**config.mk**
```make
export PLATFORM = ihp-sg13g2
export DESIGN_NAME = dec_loop_ctrl_flat
export DESIGN_NICKNAME = d
export VERILOG_FILES = /design/src/rtl/dec_loop_ctrl_pkg.sv /design/src/rtl/dec_loop_ctrl_if.sv /design/src/rtl/dec_loop_ctrl.sv /design/src/flat_wrapper.sv
export SDC_FILE = /design/constraint.sdc
export NUM_CORES = 1
export LEC_CHECK = 0
export BUFFER_PORTS_ARGS = -buffer_cell sg13g2_buf_4
export CORE_ASPECT_RATIO = 0.9
export CORE_MARGIN = 20
export CORE_UTILIZATION = 30
export CTS_CLUSTER_DIAMETER = 40
export CTS_CLUSTER_SIZE = 8
export DETAILED_ROUTE_END_ITERATION = 10
export PLACE_DENSITY = 0.62
export REMOVE_ABC_BUFFERS = 1
export SETUP_SLACK_MARGIN = 0.15
export SLEW_MARGIN = 20
export SYNTH_ARGS = -nofsm -noshare
export SYNTH_HDL_FRONTEND = slang
export SYNTH_SLANG_ARGS = --single-unit
```
**constraint.sdc**
```tcl
create_clock -name Clk -period 1.3 [get_ports Clk]
set_input_delay 0.195 -clock Clk [delete_from_list [all_inputs] [get_ports Clk]]
set_output_delay 0.195 -clock Clk [all_outputs]
set_load 0.01 [all_outputs]
```
**src/rtl/dec_loop_ctrl_pkg.sv**
```systemverilog
`default_nettype none
// ============================================================================
//  Module      : dec_loop_ctrl_pkg
//  Description : Shared state encoding for the DEC-stage loop controller.
//  Revision    : 1.0  initial release
// ============================================================================
package dec_loop_ctrl_pkg;

    localparam logic [1:0] ST_IDLE = 2'd0;
    localparam logic [1:0] ST_RUN  = 2'd1;
    localparam logic [1:0] ST_DONE = 2'd2;

    typedef enum logic [1:0] {
        S_IDLE = ST_IDLE,
        S_RUN  = ST_RUN,
        S_DONE = ST_DONE
    } state_t;

endpackage : dec_loop_ctrl_pkg
`default_nettype wire

```
**src/rtl/dec_loop_ctrl_if.sv**
```systemverilog
`default_nettype none
// ============================================================================
//  Module      : dec_loop_ctrl_if
//  Description : Handshake and DEC operand/result bundle for the loop controller.
//  Revision    : 1.0  initial release
// ============================================================================
interface dec_loop_ctrl_if #(
    parameter int DATAWIDTH = 16
);
    logic                 start;
    logic [DATAWIDTH-1:0] load_val;
    logic                 en;
    logic                 ack;
    logic [DATAWIDTH-1:0] dec_a;
    logic [DATAWIDTH-1:0] dec_d;
    logic [DATAWIDTH-1:0] count;
    logic                 tick;
    logic                 busy;
    logic                 done;

    // Controller side
    modport slave (
        input  start, load_val, en, ack, dec_d,
        output dec_a, count, tick, busy, done
    );

    // Requester side (also carries the DEC result back)
    modport master (
        output start, load_val, en, ack, dec_d,
        input  dec_a, count, tick, busy, done
    );
endinterface : dec_loop_ctrl_if
`default_nettype wire

```
**src/rtl/dec_loop_ctrl.sv**
```systemverilog
`default_nettype none
// ============================================================================
//  Module      : dec_loop_ctrl
//  Description : Down-count loop controller wrapped around an external DEC stage.
//  Revision    : 1.0  initial release
// ============================================================================
module dec_loop_ctrl
    import dec_loop_ctrl_pkg::*;
#(
    parameter int DATAWIDTH = 16
) (
    input  wire logic     Clk,
    input  wire logic     Rst,
    dec_loop_ctrl_if.slave bus
);

    state_t               r_state;
    logic [DATAWIDTH-1:0] r_count;
    logic                 r_tick;
    logic                 r_busy;
    logic                 r_done;
    state_t               w_load_state;

    assign w_load_state = (bus.load_val != '0) ? S_RUN : S_DONE;

    always_ff @(posedge Clk) begin
        if (Rst) begin
            r_state <= S_IDLE;
            r_count <= '0;
            r_tick  <= 1'b0;
            r_busy  <= 1'b0;
            r_done  <= 1'b0;
        end else begin
            r_tick <= 1'b0;
            case (r_state)
                S_IDLE: begin
                    if (bus.start) begin
                        r_count <= bus.load_val;
                        r_state <= w_load_state;
                        r_busy  <= (w_load_state == S_RUN);
                        r_done  <= (w_load_state == S_DONE);
                    end
                end
                S_RUN: begin
                    // The zero guard keeps DEC's 0-1 wrap from ever being captured
                    if (r_count == '0) begin
                        r_state <= S_DONE;
                        r_busy  <= 1'b0;
                        r_done  <= 1'b1;
                    end else if (bus.en) begin
                        r_count <= bus.dec_d;
                        r_tick  <= 1'b1;
                    end
                end
                S_DONE: begin
                    if (bus.ack) begin
                        if (bus.start) begin
                            r_count <= bus.load_val;
                            r_state <= w_load_state;
                            r_busy  <= (w_load_state == S_RUN);
                            r_done  <= (w_load_state == S_DONE);
                        end else begin
                            r_state <= S_IDLE;
                            r_done  <= 1'b0;
                        end
                    end
                end
                default: begin
                    r_state <= S_IDLE;
                    r_busy  <= 1'b0;
                    r_done  <= 1'b0;
                end
            endcase
        end
    end

    assign bus.dec_a = r_count;
    assign bus.count = r_count;
    assign bus.tick  = r_tick;
    assign bus.busy  = r_busy;
    assign bus.done  = r_done;

endmodule : dec_loop_ctrl
`default_nettype wire

```
**src/flat_wrapper.sv**
```systemverilog
// flat-port wrapper written by rule: the top's interface ports become plain ports
module dec_loop_ctrl_flat import dec_loop_ctrl_pkg::*;
#(
    parameter int DATAWIDTH = 16
)
  (Clk, Rst, bus_start, bus_load_val, bus_en, bus_ack, bus_dec_d, bus_dec_a, bus_count, bus_tick, bus_busy, bus_done);
  dec_loop_ctrl_if #(.DATAWIDTH(DATAWIDTH)) bus_i ();
  input  wire logic Clk;
  input  wire logic Rst;
  input wire logic [$bits(bus_i.start)-1:0] bus_start;
  input wire logic [$bits(bus_i.load_val)-1:0] bus_load_val;
  input wire logic [$bits(bus_i.en)-1:0] bus_en;
  input wire logic [$bits(bus_i.ack)-1:0] bus_ack;
  input wire logic [$bits(bus_i.dec_d)-1:0] bus_dec_d;
  output wire logic [$bits(bus_i.dec_a)-1:0] bus_dec_a;
  output wire logic [$bits(bus_i.count)-1:0] bus_count;
  output wire logic [$bits(bus_i.tick)-1:0] bus_tick;
  output wire logic [$bits(bus_i.busy)-1:0] bus_busy;
  output wire logic [$bits(bus_i.done)-1:0] bus_done;
  assign bus_i.start = bus_start;
  assign bus_i.load_val = bus_load_val;
  assign bus_i.en = bus_en;
  assign bus_i.ack = bus_ack;
  assign bus_i.dec_d = bus_dec_d;
  assign bus_dec_a = bus_i.dec_a;
  assign bus_count = bus_i.count;
  assign bus_tick = bus_i.tick;
  assign bus_busy = bus_i.busy;
  assign bus_done = bus_i.done;
  dec_loop_ctrl #(.DATAWIDTH(DATAWIDTH)) u_core (.Clk(Clk), .Rst(Rst), .bus(bus_i));
endmodule
```
==> impl_metrics.env, run 1 <==
export IMPL_timing_rr_start="u_core.r_state[1]"
export IMPL_reg2reg_depth=5
export IMPL_yosysWarnings=1
export IMPL_nNetsFinal=262
export IMPL_avgRoutedWirePerCell_um=28.67
export IMPL_dp_hpwl_um=5505
export IMPL_required_ns=1.37
export IMPL_vias=1237
export IMPL_holdWs_ns=0.1500
export IMPL_startpoint="u_core.r_state[1]"
export IMPL_grt_pass1_vias=1395
export IMPL_cts_tree="done"
export IMPL_drv_slew=0
export IMPL_clockRootBuffer="buf_4"
export IMPL_critPathMaxStageDelay_ns=0.22
export IMPL_critPathKind="reg -> reg"
export IMPL_numPortBuffers=71
export IMPL_synth_seq_cells=20
export IMPL_fin_crit_ns=1.078
export IMPL_cp_top_family="compound AO/OA/AOI/OAI gates"
export IMPL_area_growth_pct=50.91
export IMPL_synth_cells=142
export IMPL_cap_violations=0
export IMPL_numCtsBuffers=5
export IMPL_rsz0062_at_grt="false"
export IMPL_yosysTopAreaCellShare_pct=44.48
export IMPL_finalSetupViolCount=0
export IMPL_power_leakage_uw=0.2384
export IMPL_clock_fmax_ghz=0.9278
export IMPL_grt_overflow_total=0
export IMPL_crit_path_end_kind="flip-flop"
export IMPL_dieWidth_um=130.3
export IMPL_startpoint_type="flip-flop"
export IMPL_fin_crit_sh_pct=82.91
export IMPL_cts_hold_buf=0
export IMPL_antenna_found_initial=0
export IMPL_critPathBufInv=1
export IMPL_clock_sink_count=20
export IMPL_cp_depth=5
export IMPL_io_pins=72
export IMPL_crit_chain="nor2b_1, buf_1, o21ai_1, a21oi_1, a21o_1"
export IMPL_grt_max_degree=9
export IMPL_worstSkewPairLatency_ns=0.19
export IMPL_synth_area_um2=2203
export IMPL_rows=20
export IMPL_drt_iter0_drc=59
export IMPL_setup_tns_ns=0
export IMPL_status="finished, final reports clean"
export IMPL_vias_per_cell=5.547
export IMPL_metal3WireLength_um=2747
export IMPL_h_tree_depth=2
export IMPL_wl_um=6393
export IMPL_power_total_uw=1584
export IMPL_hold_viol=0
export IMPL_hp_class="in -> reg"
export IMPL_synth_seq_area_share_pct=44.48
export IMPL_cts_buffer_depth=2
export IMPL_wl_metal4_um=70
export IMPL_peakVddDrop_mv=4.809
export IMPL_taps=0
export IMPL_grt_use_total_pct=5.754
export IMPL_clk_pin_slew_ns=0.05
export IMPL_hp_start="Rst"
export IMPL_metal2_length_um=3576
export IMPL_gp_congestion=0.5737
export IMPL_hold_depth=2
export IMPL_initial_utilization_pct=32.46
export IMPL_drive_gt1_share_pct=39.01
export IMPL_fp_dieH_um=121.3
export IMPL_pre_cts_ws_ns=0.09661
export IMPL_fin_ws_ns=0.2222
export IMPL_slowest_stage="dfrbpq_1"
export IMPL_core_area_um2=6786
export IMPL_drv_fanout=0
export IMPL_ys_top_cells_by_area="dfrbpq_1 (44%), a21o_1 (9.8%), a21oi_1 (7.4%)"
export IMPL_arrival_ns=1.15
export IMPL_drt_pass1_iter_count=4
export IMPL_final_cells=223
export IMPL_drc=0
export IMPL_worst_pin_slew_ns=0.2308
export IMPL_dp_cells=218
export IMPL_power_density_nw_per_um2=476.4
export IMPL_yosys_area_top_type="dfrbpq_1"
export IMPL_dieArea_um2=15810
export IMPL_cts_setup_buffers=0
export IMPL_grt_pass1_wl_um=9756
export IMPL_worst_clock_skew_ns=0.006654
export IMPL_topRoutingLayerUsed="Metal4"
export IMPL_syn_area_per_cell_um2=15.51
export IMPL_cp_max_fo=8
export IMPL_ant_nets=0
export IMPL_synth_distinct_cells=24
export IMPL_n_antenna_cell=0
export IMPL_max_slew_margin_rel_pct=90.79
-- flip-flops by register name, indices dropped and copies added, names as in the netlist --
signal            cells
u_core.bus.busy       1
u_core.bus.tick       1
u_core.bus.count     16
u_core.r_state        2
-- through the flow --
stage	utilization (%)	cell area, um^2
after floorplan	-	2117
after global placement	47.67	3235
after detailed placement	47.67	3235
after CTS	48.90	3319
after global routing	48.98	3324
final	48.98	3324
-- power by group --
| part | switching (uW) | internal (uW) |
|---|---|---|
| Clock | 140 | 141 |
| Sequential | 43.3 | 903 |
| Combinational | 150 | 206 |
| Total | 333 | 1250 |
-- synthesized netlist by cell type, drive strengths merged --
| cell type | count |
|---|---|
| and4 | 1 |
| nand2b | 2 |
| a21o | 17 |
| or2 | 1 |
| o21ai | 16 |
| tiehi | 1 |
| nor3 | 1 |
| nand3 | 17 |
| dfrbpq | 20 |
| inv | 1 |
| nand2 | 2 |
| nor2b | 4 |
| a22oi | 3 |
| nor2 | 2 |
| nand4 | 2 |
| buf | 26 |
| a21oi | 18 |
| nor4 | 8 |
-- routing by layer --
metal | track usage, % | vias up
Metal5 | 0 | -
Metal2 | 15.23 | 562
Metal4 | 0 | 0
Metal3 | 8.803 | 15
Metal1 | - | 660
-- layout make-up --
| class | count | area (um^2) |
|---|---|---|
| Clock buffer | 5 | 72.58 |
| Inverter | 1 | 5.443 |
| Fill cell | 416 | 3462 |
| Multi-Input combinational cell | 94 | 997.9 |
| Tie cell | 20 | 145.2 |
| Sequential cell | 20 | 979.8 |
| Timing Repair Buffer | 83 | 1123 |
-- kinds of logic after synthesis --
group / Yosys count / synth area share [%]
other: 1 / 0.3295
buffers and inverters: 27 / 10.38
AND/OR/NAND/NOR: 40 / 19.52
flip-flops: 20 / 44.48
AO/OA/AOI/OAI: 54 / 25.28
-- path summary, 6_finish.rpt --
check / to / slack [ns]
worst min-delay path: u_core.r_state[1] / 0.15
worst max register to register: u_core.bus.count[14] / 0.22
worst min register to register: u_core.bus.busy / 0.34
worst max-delay path: u_core.bus.count[14] / 0.22
-- layout by cell type, fill, tap and decap left out, types with 4 or more instances in the layout --
| cell type | Yosys | final |
|---|---|---|
| buf_4 | 1 | 76 |
| nor4_2 | 3 | 4 |
| dfrbpq_1 | 20 | 20 |
| buf_1 | 18 | 9 |
| nand3_1 | 17 | 17 |
| tiehi | 1 | 20 |
| o21ai_1 | 16 | 16 |
| a21o_1 | 17 | 17 |
| a21oi_1 | 18 | 18 |
| nor4_1 | 5 | 4 |
-- repair_timing --
| item | in CTS | in global routing |
|---|---|---|
| gates cloned | 0 | 0 |
| endpoints found under the setup margin | 14 | 14 |
| resized for setup | 1 | 3 |
-- worst reg2reg max path, stage by stage, from the launching register on --
cell,delay [ns]
dfrbpq_1,0.22
nor2b_1,0.22
buf_1,0.22
o21ai_1,0.11
a21oi_1,0.10
a21o_1,0.08
Power figures use the tool's default switching activity.
==> inputs of run 2 (changes only) <==
--- a/config.mk
+++ b/config.mk
@@ -5,6 +5,7 @@
 export SDC_FILE = /design/constraint.sdc
 export NUM_CORES = 1
 export LEC_CHECK = 0
+export ABC_AREA = 1
 export BUFFER_PORTS_ARGS = -buffer_cell sg13g2_buf_4
 export CORE_ASPECT_RATIO = 0.9
 export CORE_MARGIN = 20
@@ -12,7 +13,7 @@
 export CTS_CLUSTER_DIAMETER = 40
 export CTS_CLUSTER_SIZE = 8
 export DETAILED_ROUTE_END_ITERATION = 10
-export PLACE_DENSITY = 0.62
+export PLACE_DENSITY = 0.6
 export REMOVE_ABC_BUFFERS = 1
 export SETUP_SLACK_MARGIN = 0.15
 export SLEW_MARGIN = 20
==> constraint.sdc (replaced) <==
create_clock -name Clk -period 1 [get_ports Clk]
set_input_delay 0.15 -clock Clk [delete_from_list [all_inputs] [get_ports Clk]]
set_output_delay 0.15 -clock Clk [all_outputs]
set_load 0.01 [all_outputs]
==> run 2 against run 1 <==
Net effect:
- utilization up 4.5 points
- clock power up 23%
- maximum frequency up 9.3%
- synthesized cell count up 40%
- non-clock buffer count up 28
- largest power group is now combinational cells
==> impl_metrics.env, run 2 <==
export IMPL_rsz0062_at_grt="true"
export IMPL_power_leakage_uw=0.2507
export IMPL_drv_fanout=0
export IMPL_grt_pass1_vias=1542
export IMPL_antenna_found_initial=0
export IMPL_yosysTopAreaCellShare_pct=39.97
export IMPL_yosys_area_share_simple_pct=40.86
export IMPL_fin_crit_sh_pct=98.62
export IMPL_wl_metal4_um=21
export IMPL_grt_overflow_total=0
export IMPL_synthMuxAreaShare_pct=0
export IMPL_peakVddDrop_mv=12.87
export IMPL_grt_pass1_wl_um=9993
export IMPL_clockRootBuffer="buf_4"
export IMPL_vias=1416
export IMPL_startpoint_type="flip-flop"
export IMPL_ys_top_cells_by_count="nor2_1 (45), nand2_1 (29), a21oi_1 (22)"
export IMPL_drt_iter0_drc=78
export IMPL_reg2reg_depth=10
export IMPL_critPathMaxStageDelay_ns=0.19
export IMPL_ys_top_cells_by_area="dfrbpq_1 (40%), nor2_1 (13%), nand2_1 (8.6%)"
export IMPL_hold_viol=0
export IMPL_cts_tree="done"
export IMPL_yosysWarnings=1
export IMPL_n_antenna_cell=0
export IMPL_worst_clock_skew_ns=0.002665
export IMPL_placed_cell_area_um2=3714
export IMPL_grt_max_degree=9
export IMPL_drt_pass1_iter_count=4
export IMPL_core_area_um2=7544
export IMPL_required_ns=1.08
export IMPL_synth_comb_area_leader="simple AND/OR/NAND/NOR gates"
export IMPL_startpoint="u_core.bus.count[2]"
export IMPL_metal3WireLength_um=3084
export IMPL_taps=0
export IMPL_initial_utilization_pct=32.49
export IMPL_cp_endpoint="u_core.bus.count[1]"
export IMPL_syn_area_per_cell_um2=12.32
export IMPL_io_pins=72
export IMPL_drive_gt1_share_pct=45.48
export IMPL_synth_seq_cells=20
export IMPL_drc=0
export IMPL_arrival_ns=1.06
export IMPL_timing_rr_end="u_core.bus.count[1]"
export IMPL_layout_commonest_cell="buf_4"
export IMPL_area_growth_pct=64.54
export IMPL_vias_per_cell=4.568
export IMPL_worstSkewPairLatency_ns=0.19
export IMPL_drv_slew=0
export IMPL_synth_area_um2=2451
export IMPL_fp_dieH_um=125.8
export IMPL_dieArea_um2=17010
export IMPL_status="finished, final reports clean"
export IMPL_finalSetupViolCount=0
export IMPL_rrSetupSlack_ns=0.01
export IMPL_rows=21
export IMPL_dieWidth_um=135.3
export IMPL_hp_class="in -> reg"
export IMPL_grt_use_total_pct=5.416
export IMPL_final_cell_area_um2=4033
export IMPL_ant_nets=0
export IMPL_clock_sink_count=20
export IMPL_yosys_area_top_type="dfrbpq_1"
export IMPL_clock_fmax_ghz=1.014
export IMPL_timing_rr_start="u_core.bus.count[2]"
export IMPL_synth_cells=199
export IMPL_cap_violations=0
export IMPL_worst_pin_slew_ns=0.1403
export IMPL_synth_xor_area_share_pct=0
export IMPL_synth_distinct_cells=19
export IMPL_numCtsBuffers=5
export IMPL_cp_max_fo=8
export IMPL_power_total_uw=4001
export IMPL_max_slew_margin_rel_pct=94.40
export IMPL_largest_reg_flops=16
export IMPL_topRoutingLayerUsed="Metal4"
export IMPL_numPortBuffers=71
export IMPL_crit_chain="nor2_2, nand2_2, nor2_2, nand2_2, nand2_2, nand2_2, and2_2, buf_8, nor2_2, nor2_2"
export IMPL_slowest_stage="dfrbpq_2"
export IMPL_crit_path_end_kind="flip-flop"
export IMPL_wl_um=6570
export IMPL_yosysMostFrequentCell="nor2_1"
export IMPL_power_density_nw_per_um2=991.9
export IMPL_fin_crit_ns=0.9862
export IMPL_clk_pin_slew_ns=0.04
export IMPL_nNetsFinal=349
export IMPL_critPathKind="reg -> reg"
export IMPL_synth_compound_area_share_pct=8.882
export IMPL_dp_hpwl_um=5729
export IMPL_synth_seq_area_share_pct=39.97
export IMPL_metal2_length_um=3465
export IMPL_h_tree_depth=2
export IMPL_final_cell_mix="buf_4 (79), nor2_2 (31), nor2_1 (26), buf_1 (24)"
export IMPL_yosys_most_used_dff="dfrbpq_1"
export IMPL_cts_buffer_depth=2
export IMPL_avgRoutedWirePerCell_um=21.19
export IMPL_gp_congestion=0.5238
## run 2: cell types whose count changed after synthesis, moves of 3 or more
cell / previous run / this run
nand2_1: 1 / 29
buf_1: 18 / 21
nor2b_1: 2 / 13
buf_2: 6 / 1
a21oi_1: 18 / 22
nor2_2: 0 / 12
a22oi_1: 3 / 0
nor2_1: 2 / 45
nor4_1: 5 / 0
inv_1: 1 / 7
o21ai_1: 16 / 2
nor4_2: 3 / 0
a21o_1: 17 / 0
## run 2: report_power, final
group          total (uW)  switching (uW)  internal (uW)
clock                 348             164            183
combinational        2130            1010           1120
sequential           1530            93.6           1430
total                4000            1270           2730
## run 2: area by class of cell
type	count	area (um^2)
Clock buffer	5	72.58
Fill cell	455	3511
Inverter	8	48.99
Multi-Input combinational cell	146	1323
Sequential cell	20	990.7
Tie cell	20	145.2
Timing Repair Buffer	111	1453
## run 2: repair_timing
item | in CTS | in global routing
resized for setup | 19 | 33
pin swaps | 18 | 15
endpoints found under the setup margin | 20 | 22
hold buffers | 0 | 0
setup buffers | 3 | 2
hold endpoints to repair | 0 | 0
## run 2: worst max-delay path, delay by kind of cell, from the launching register on
kind	cells	cell delay, ns
buffers and inverters	1	0.10
DFF	1	0.19
and+or+nand+nor	9	0.57
## run 2: stage by stage
stage	std cells	setup WS (ns)	utilization (%)	setup TNS (ns)	hold WS (ns)
final	310	0.01378	53.46	0	0.1068
after global routing	310	-0.06523	53.46	-0.8307	0.1000
after CTS	308	-0.01154	51.27	-0.04691	0.1009
after detailed placement	300	-0.05962	49.23	-0.6639	0.2986
after global placement	300	-0.03382	49.23	-0.3407	0.2995
after floorplan	194	-0.4464	-	-7.065	0.2027
## run 2: kinds of logic (layout without fill, tap and decap cells)
kind of cell           Yosys count  count (layout)
DFF                             20              20
AOI/OAI and AO/OA               24              24
buffers and inverters           32             124
other                            1              20
and+or+nand+nor                122             122
## run 2: how the worst min path moves through the flow
stage	from	endpoint	slack (ns)	depth (start not counted)
floorplan	Rst	u_core.bus.busy	0.20	1
global placement	Rst	u_core.bus.busy	0.30	2
detailed placement	Rst	u_core.bus.busy	0.30	2
CTS	Rst	u_core.bus.busy	0.10	2
global route	Rst	u_core.r_state[1]	0.10	2
finish	Rst	u_core.bus.busy	0.11	2
## run 2: routing by layer
metal | vias to the layer above | global-route usage (%)
Metal2 | 571 | 13.05
Metal3 | 10 | 9.043
Metal1 | 835 | -
Metal4 | 0 | 0
Metal5 | - | 0
==> inputs of run 3 (changes only) <==
--- a/config.mk
+++ b/config.mk
@@ -6,14 +6,14 @@
 export NUM_CORES = 1
 export LEC_CHECK = 0
 export ABC_AREA = 1
-export BUFFER_PORTS_ARGS = -buffer_cell sg13g2_buf_4
 export CORE_ASPECT_RATIO = 0.9
 export CORE_MARGIN = 20
 export CORE_UTILIZATION = 30
 export CTS_CLUSTER_DIAMETER = 40
 export CTS_CLUSTER_SIZE = 8
 export DETAILED_ROUTE_END_ITERATION = 10
-export PLACE_DENSITY = 0.6
+export DONT_BUFFER_PORTS = 1
+export PLACE_DENSITY = 0.5
 export REMOVE_ABC_BUFFERS = 1
 export SETUP_SLACK_MARGIN = 0.15
 export SLEW_MARGIN = 20
==> run 3 against run 2 <==
Net effect:
- power decreased by 14%
- maximum frequency decreased by 0.73%
- routed wire length decreased by 13%
- critical path depth unchanged
- hold slack got worse by 0.095 ns
- sequential power about the same
- non-clock buffer count decreased by 71
- setup slack got worse by 0.0072 ns
- register-to-register slack about the same
- final cell count decreased by 23%
- critical endpoint is now u_core.bus.count[6]
- highest routed layer is now Metal5
==> impl_metrics.env, run 3 (synthesis results as in run 2) <==
export IMPL_cts_buffer_depth=2
export IMPL_worst_clock_skew_ns=0.004709
export IMPL_h_tree_depth=2
export IMPL_fin_ws_ns=0.006571
export IMPL_drc=0
export IMPL_numPortBuffers=0
export IMPL_rrSetupSlack_ns=0.007
export IMPL_vias_per_cell=4.958
export IMPL_hold_viol=0
export IMPL_clk_pin_slew_ns=0.04
export IMPL_largest_reg_flops=16
export IMPL_required_ns=1.08
export IMPL_avgRoutedWirePerCell_um=23.87
export IMPL_peakVddDrop_mv=7.192
export IMPL_n_antenna_cell=0
export IMPL_drt_iter0_drc=64
export IMPL_whs_endpoint="u_core.r_state[0]"
export IMPL_dieArea_um2=17010
export IMPL_area_growth_pct=22.80
export IMPL_final_cell_mix="nor2_2 (29), nor2_1 (28), buf_1 (28), nand2_1 (22), a21oi_1 (21)"
export IMPL_power_leakage_uw=0.2929
export IMPL_drv_slew=0
export IMPL_timing_rr_start="u_core.bus.count[6]"
export IMPL_setup_tns_ns=0
export IMPL_dp_hpwl_um=4837
export IMPL_layout_commonest_cell="nor2_2"
export IMPL_crit_path_end_kind="flip-flop"
export IMPL_final_cells=239
export IMPL_critPathKind="reg -> reg"
export IMPL_pre_cts_ws_ns=-0.04992
export IMPL_grt_pass1_wl_um=8157
export IMPL_hp_class="in -> reg"
export IMPL_pwr_share_seq_pct=44.3
export IMPL_gp_congestion=0.4988
export IMPL_numCtsBuffers=5
export IMPL_initial_utilization_pct=32.49
export IMPL_dieWidth_um=135.3
export IMPL_grt_overflow_total=0
export IMPL_switching_share_pct=33.49
export IMPL_worst_pin_slew_ns=0.1862
export IMPL_cap_violations=0
export IMPL_rsz0062_at_grt="true"
export IMPL_grt_max_degree=9
export IMPL_worstSkewPairLatency_ns=0.19
export IMPL_grt_use_total_pct=4.580
export IMPL_drv_fanout=0
export IMPL_pwr_share_comb_pct=45.2
export IMPL_clock_fmax_ghz=1.007
export IMPL_fp_dieH_um=125.8
export IMPL_arrival_ns=1.07
export IMPL_power_density_nw_per_um2=1140
export IMPL_reg2reg_depth=10
export IMPL_antenna_found_initial=0
export IMPL_clock_sink_count=20
export IMPL_p_int_uw=2281
export IMPL_nNetsFinal=278
export IMPL_nFillCells=509
export IMPL_core_area_um2=7544
export IMPL_grt_pass1_vias=1269
export IMPL_timing_rr_end="u_core.bus.count[6]"
export IMPL_vias=1185
export IMPL_hp_start="Rst"
export IMPL_rows=21
export IMPL_fin_crit_ns=0.9934
export IMPL_cts_tree="done"
export IMPL_wl_um=5706
export IMPL_ant_nets=0
export IMPL_drive_gt1_share_pct=25.94
export IMPL_io_pins=72
export IMPL_clkPwrFrac_pct=10.5
export IMPL_max_slew_margin_rel_pct=92.57
export IMPL_fin_crit_sh_pct=99.34
export IMPL_cp_max_fo=8
export IMPL_status="finished, final reports clean"
export IMPL_hold_depth=1
export IMPL_clockRootBuffer="buf_4"
export IMPL_finalSetupViolCount=0
export IMPL_p_sw_uw=1149
export IMPL_taps=0
export IMPL_drt_pass1_iter_count=4
export IMPL_dp_cells=229
export IMPL_startpoint_type="flip-flop"
## run 3: final cells by class
cell class | count | area (um^2) | share of cell area, %
inverter | 8 | 48.99 | 1.627
multi-input combinational | 146 | 1321 | 43.88
timing repair buffer | 40 | 435.5 | 14.47
clock buffer | 5 | 72.58 | 2.411
tie | 20 | 145.2 | 4.822
sequential | 20 | 987.0 | 32.79
## run 3: timing repair
item / 4_1_cts / 5_1_grt
hold buffers: 0 / 1
endpoints found under the setup margin: 19 / 20
gates resized for setup: 22 / 19
setup buffers: 4 / 0
hold endpoints to repair: 0 / 2
pin swaps: 20 / 7
## run 3: worst max-delay path, stage by stage, from the launching register on
cell      delay (ns)
dfrbpq_2        0.19
nor2_2          0.06
nand2_1         0.07
nor2_2          0.07
nand2_2         0.06
nand2_2         0.04
nand2_2         0.08
and2_2          0.13
buf_8           0.10
nor2_2          0.05
nor2_2          0.03
## run 3: power by group through the flow
stage	Sequential [uW]	Clock [uW]	Combinational, uW
after global routing	1540	399	1740
after global placement	1510	0	1300
after CTS	1500	379	1490
after floorplan	1660	0	643
final	1520	360	1550
after detailed placement	1510	0	1300
## run 3: worst max-delay path by stage
stage / from / slack, ns / endpoint / cells after the start
6_report: u_core.bus.count[6] / 0.007 / u_core.bus.count[6] / 10
5_1_grt: u_core.bus.count[13] / -0.09 / u_core.bus.count[0] / 10
4_1_cts: u_core.bus.count[14] / -0.008 / u_core.bus.count[6] / 10
3_5_place_dp: u_core.bus.count[6] / -0.05 / u_core.bus.count[3] / 10
3_3_place_gp: u_core.bus.count[6] / -0.03 / u_core.bus.count[3] / 10
2_1_floorplan: u_core.r_state[1] / -0.45 / u_core.bus.count[0] / 6
## run 3: through the flow
step | utilization (%) | hold WS (ns) | area [um^2] | power [uW]
2_1_floorplan | - | 0.2027 | 2390 | 2301
3_3_place_gp | 35.91 | 0.2070 | 2709 | 2807
3_5_place_dp | 35.91 | 0.2057 | 2709 | 2808
4_1_cts | 38.70 | 0.004779 | 2919 | 3368
5_1_grt | 39.90 | 0.0006706 | 3010 | 3670
6_report | 39.90 | 0.01216 | 3010 | 3431
## run 3: routing by layer
| layer | GRT usage, % | vias up | routed length [um] |
|---|---|---|---|
| Metal5 | 0 | - | 1 |
| Metal4 | 0 | 2 | 35 |
| Metal3 | 8.087 | 10 | 2731 |
| Metal2 | 10.46 | 479 | 2936 |
| Metal1 | - | 694 | - |
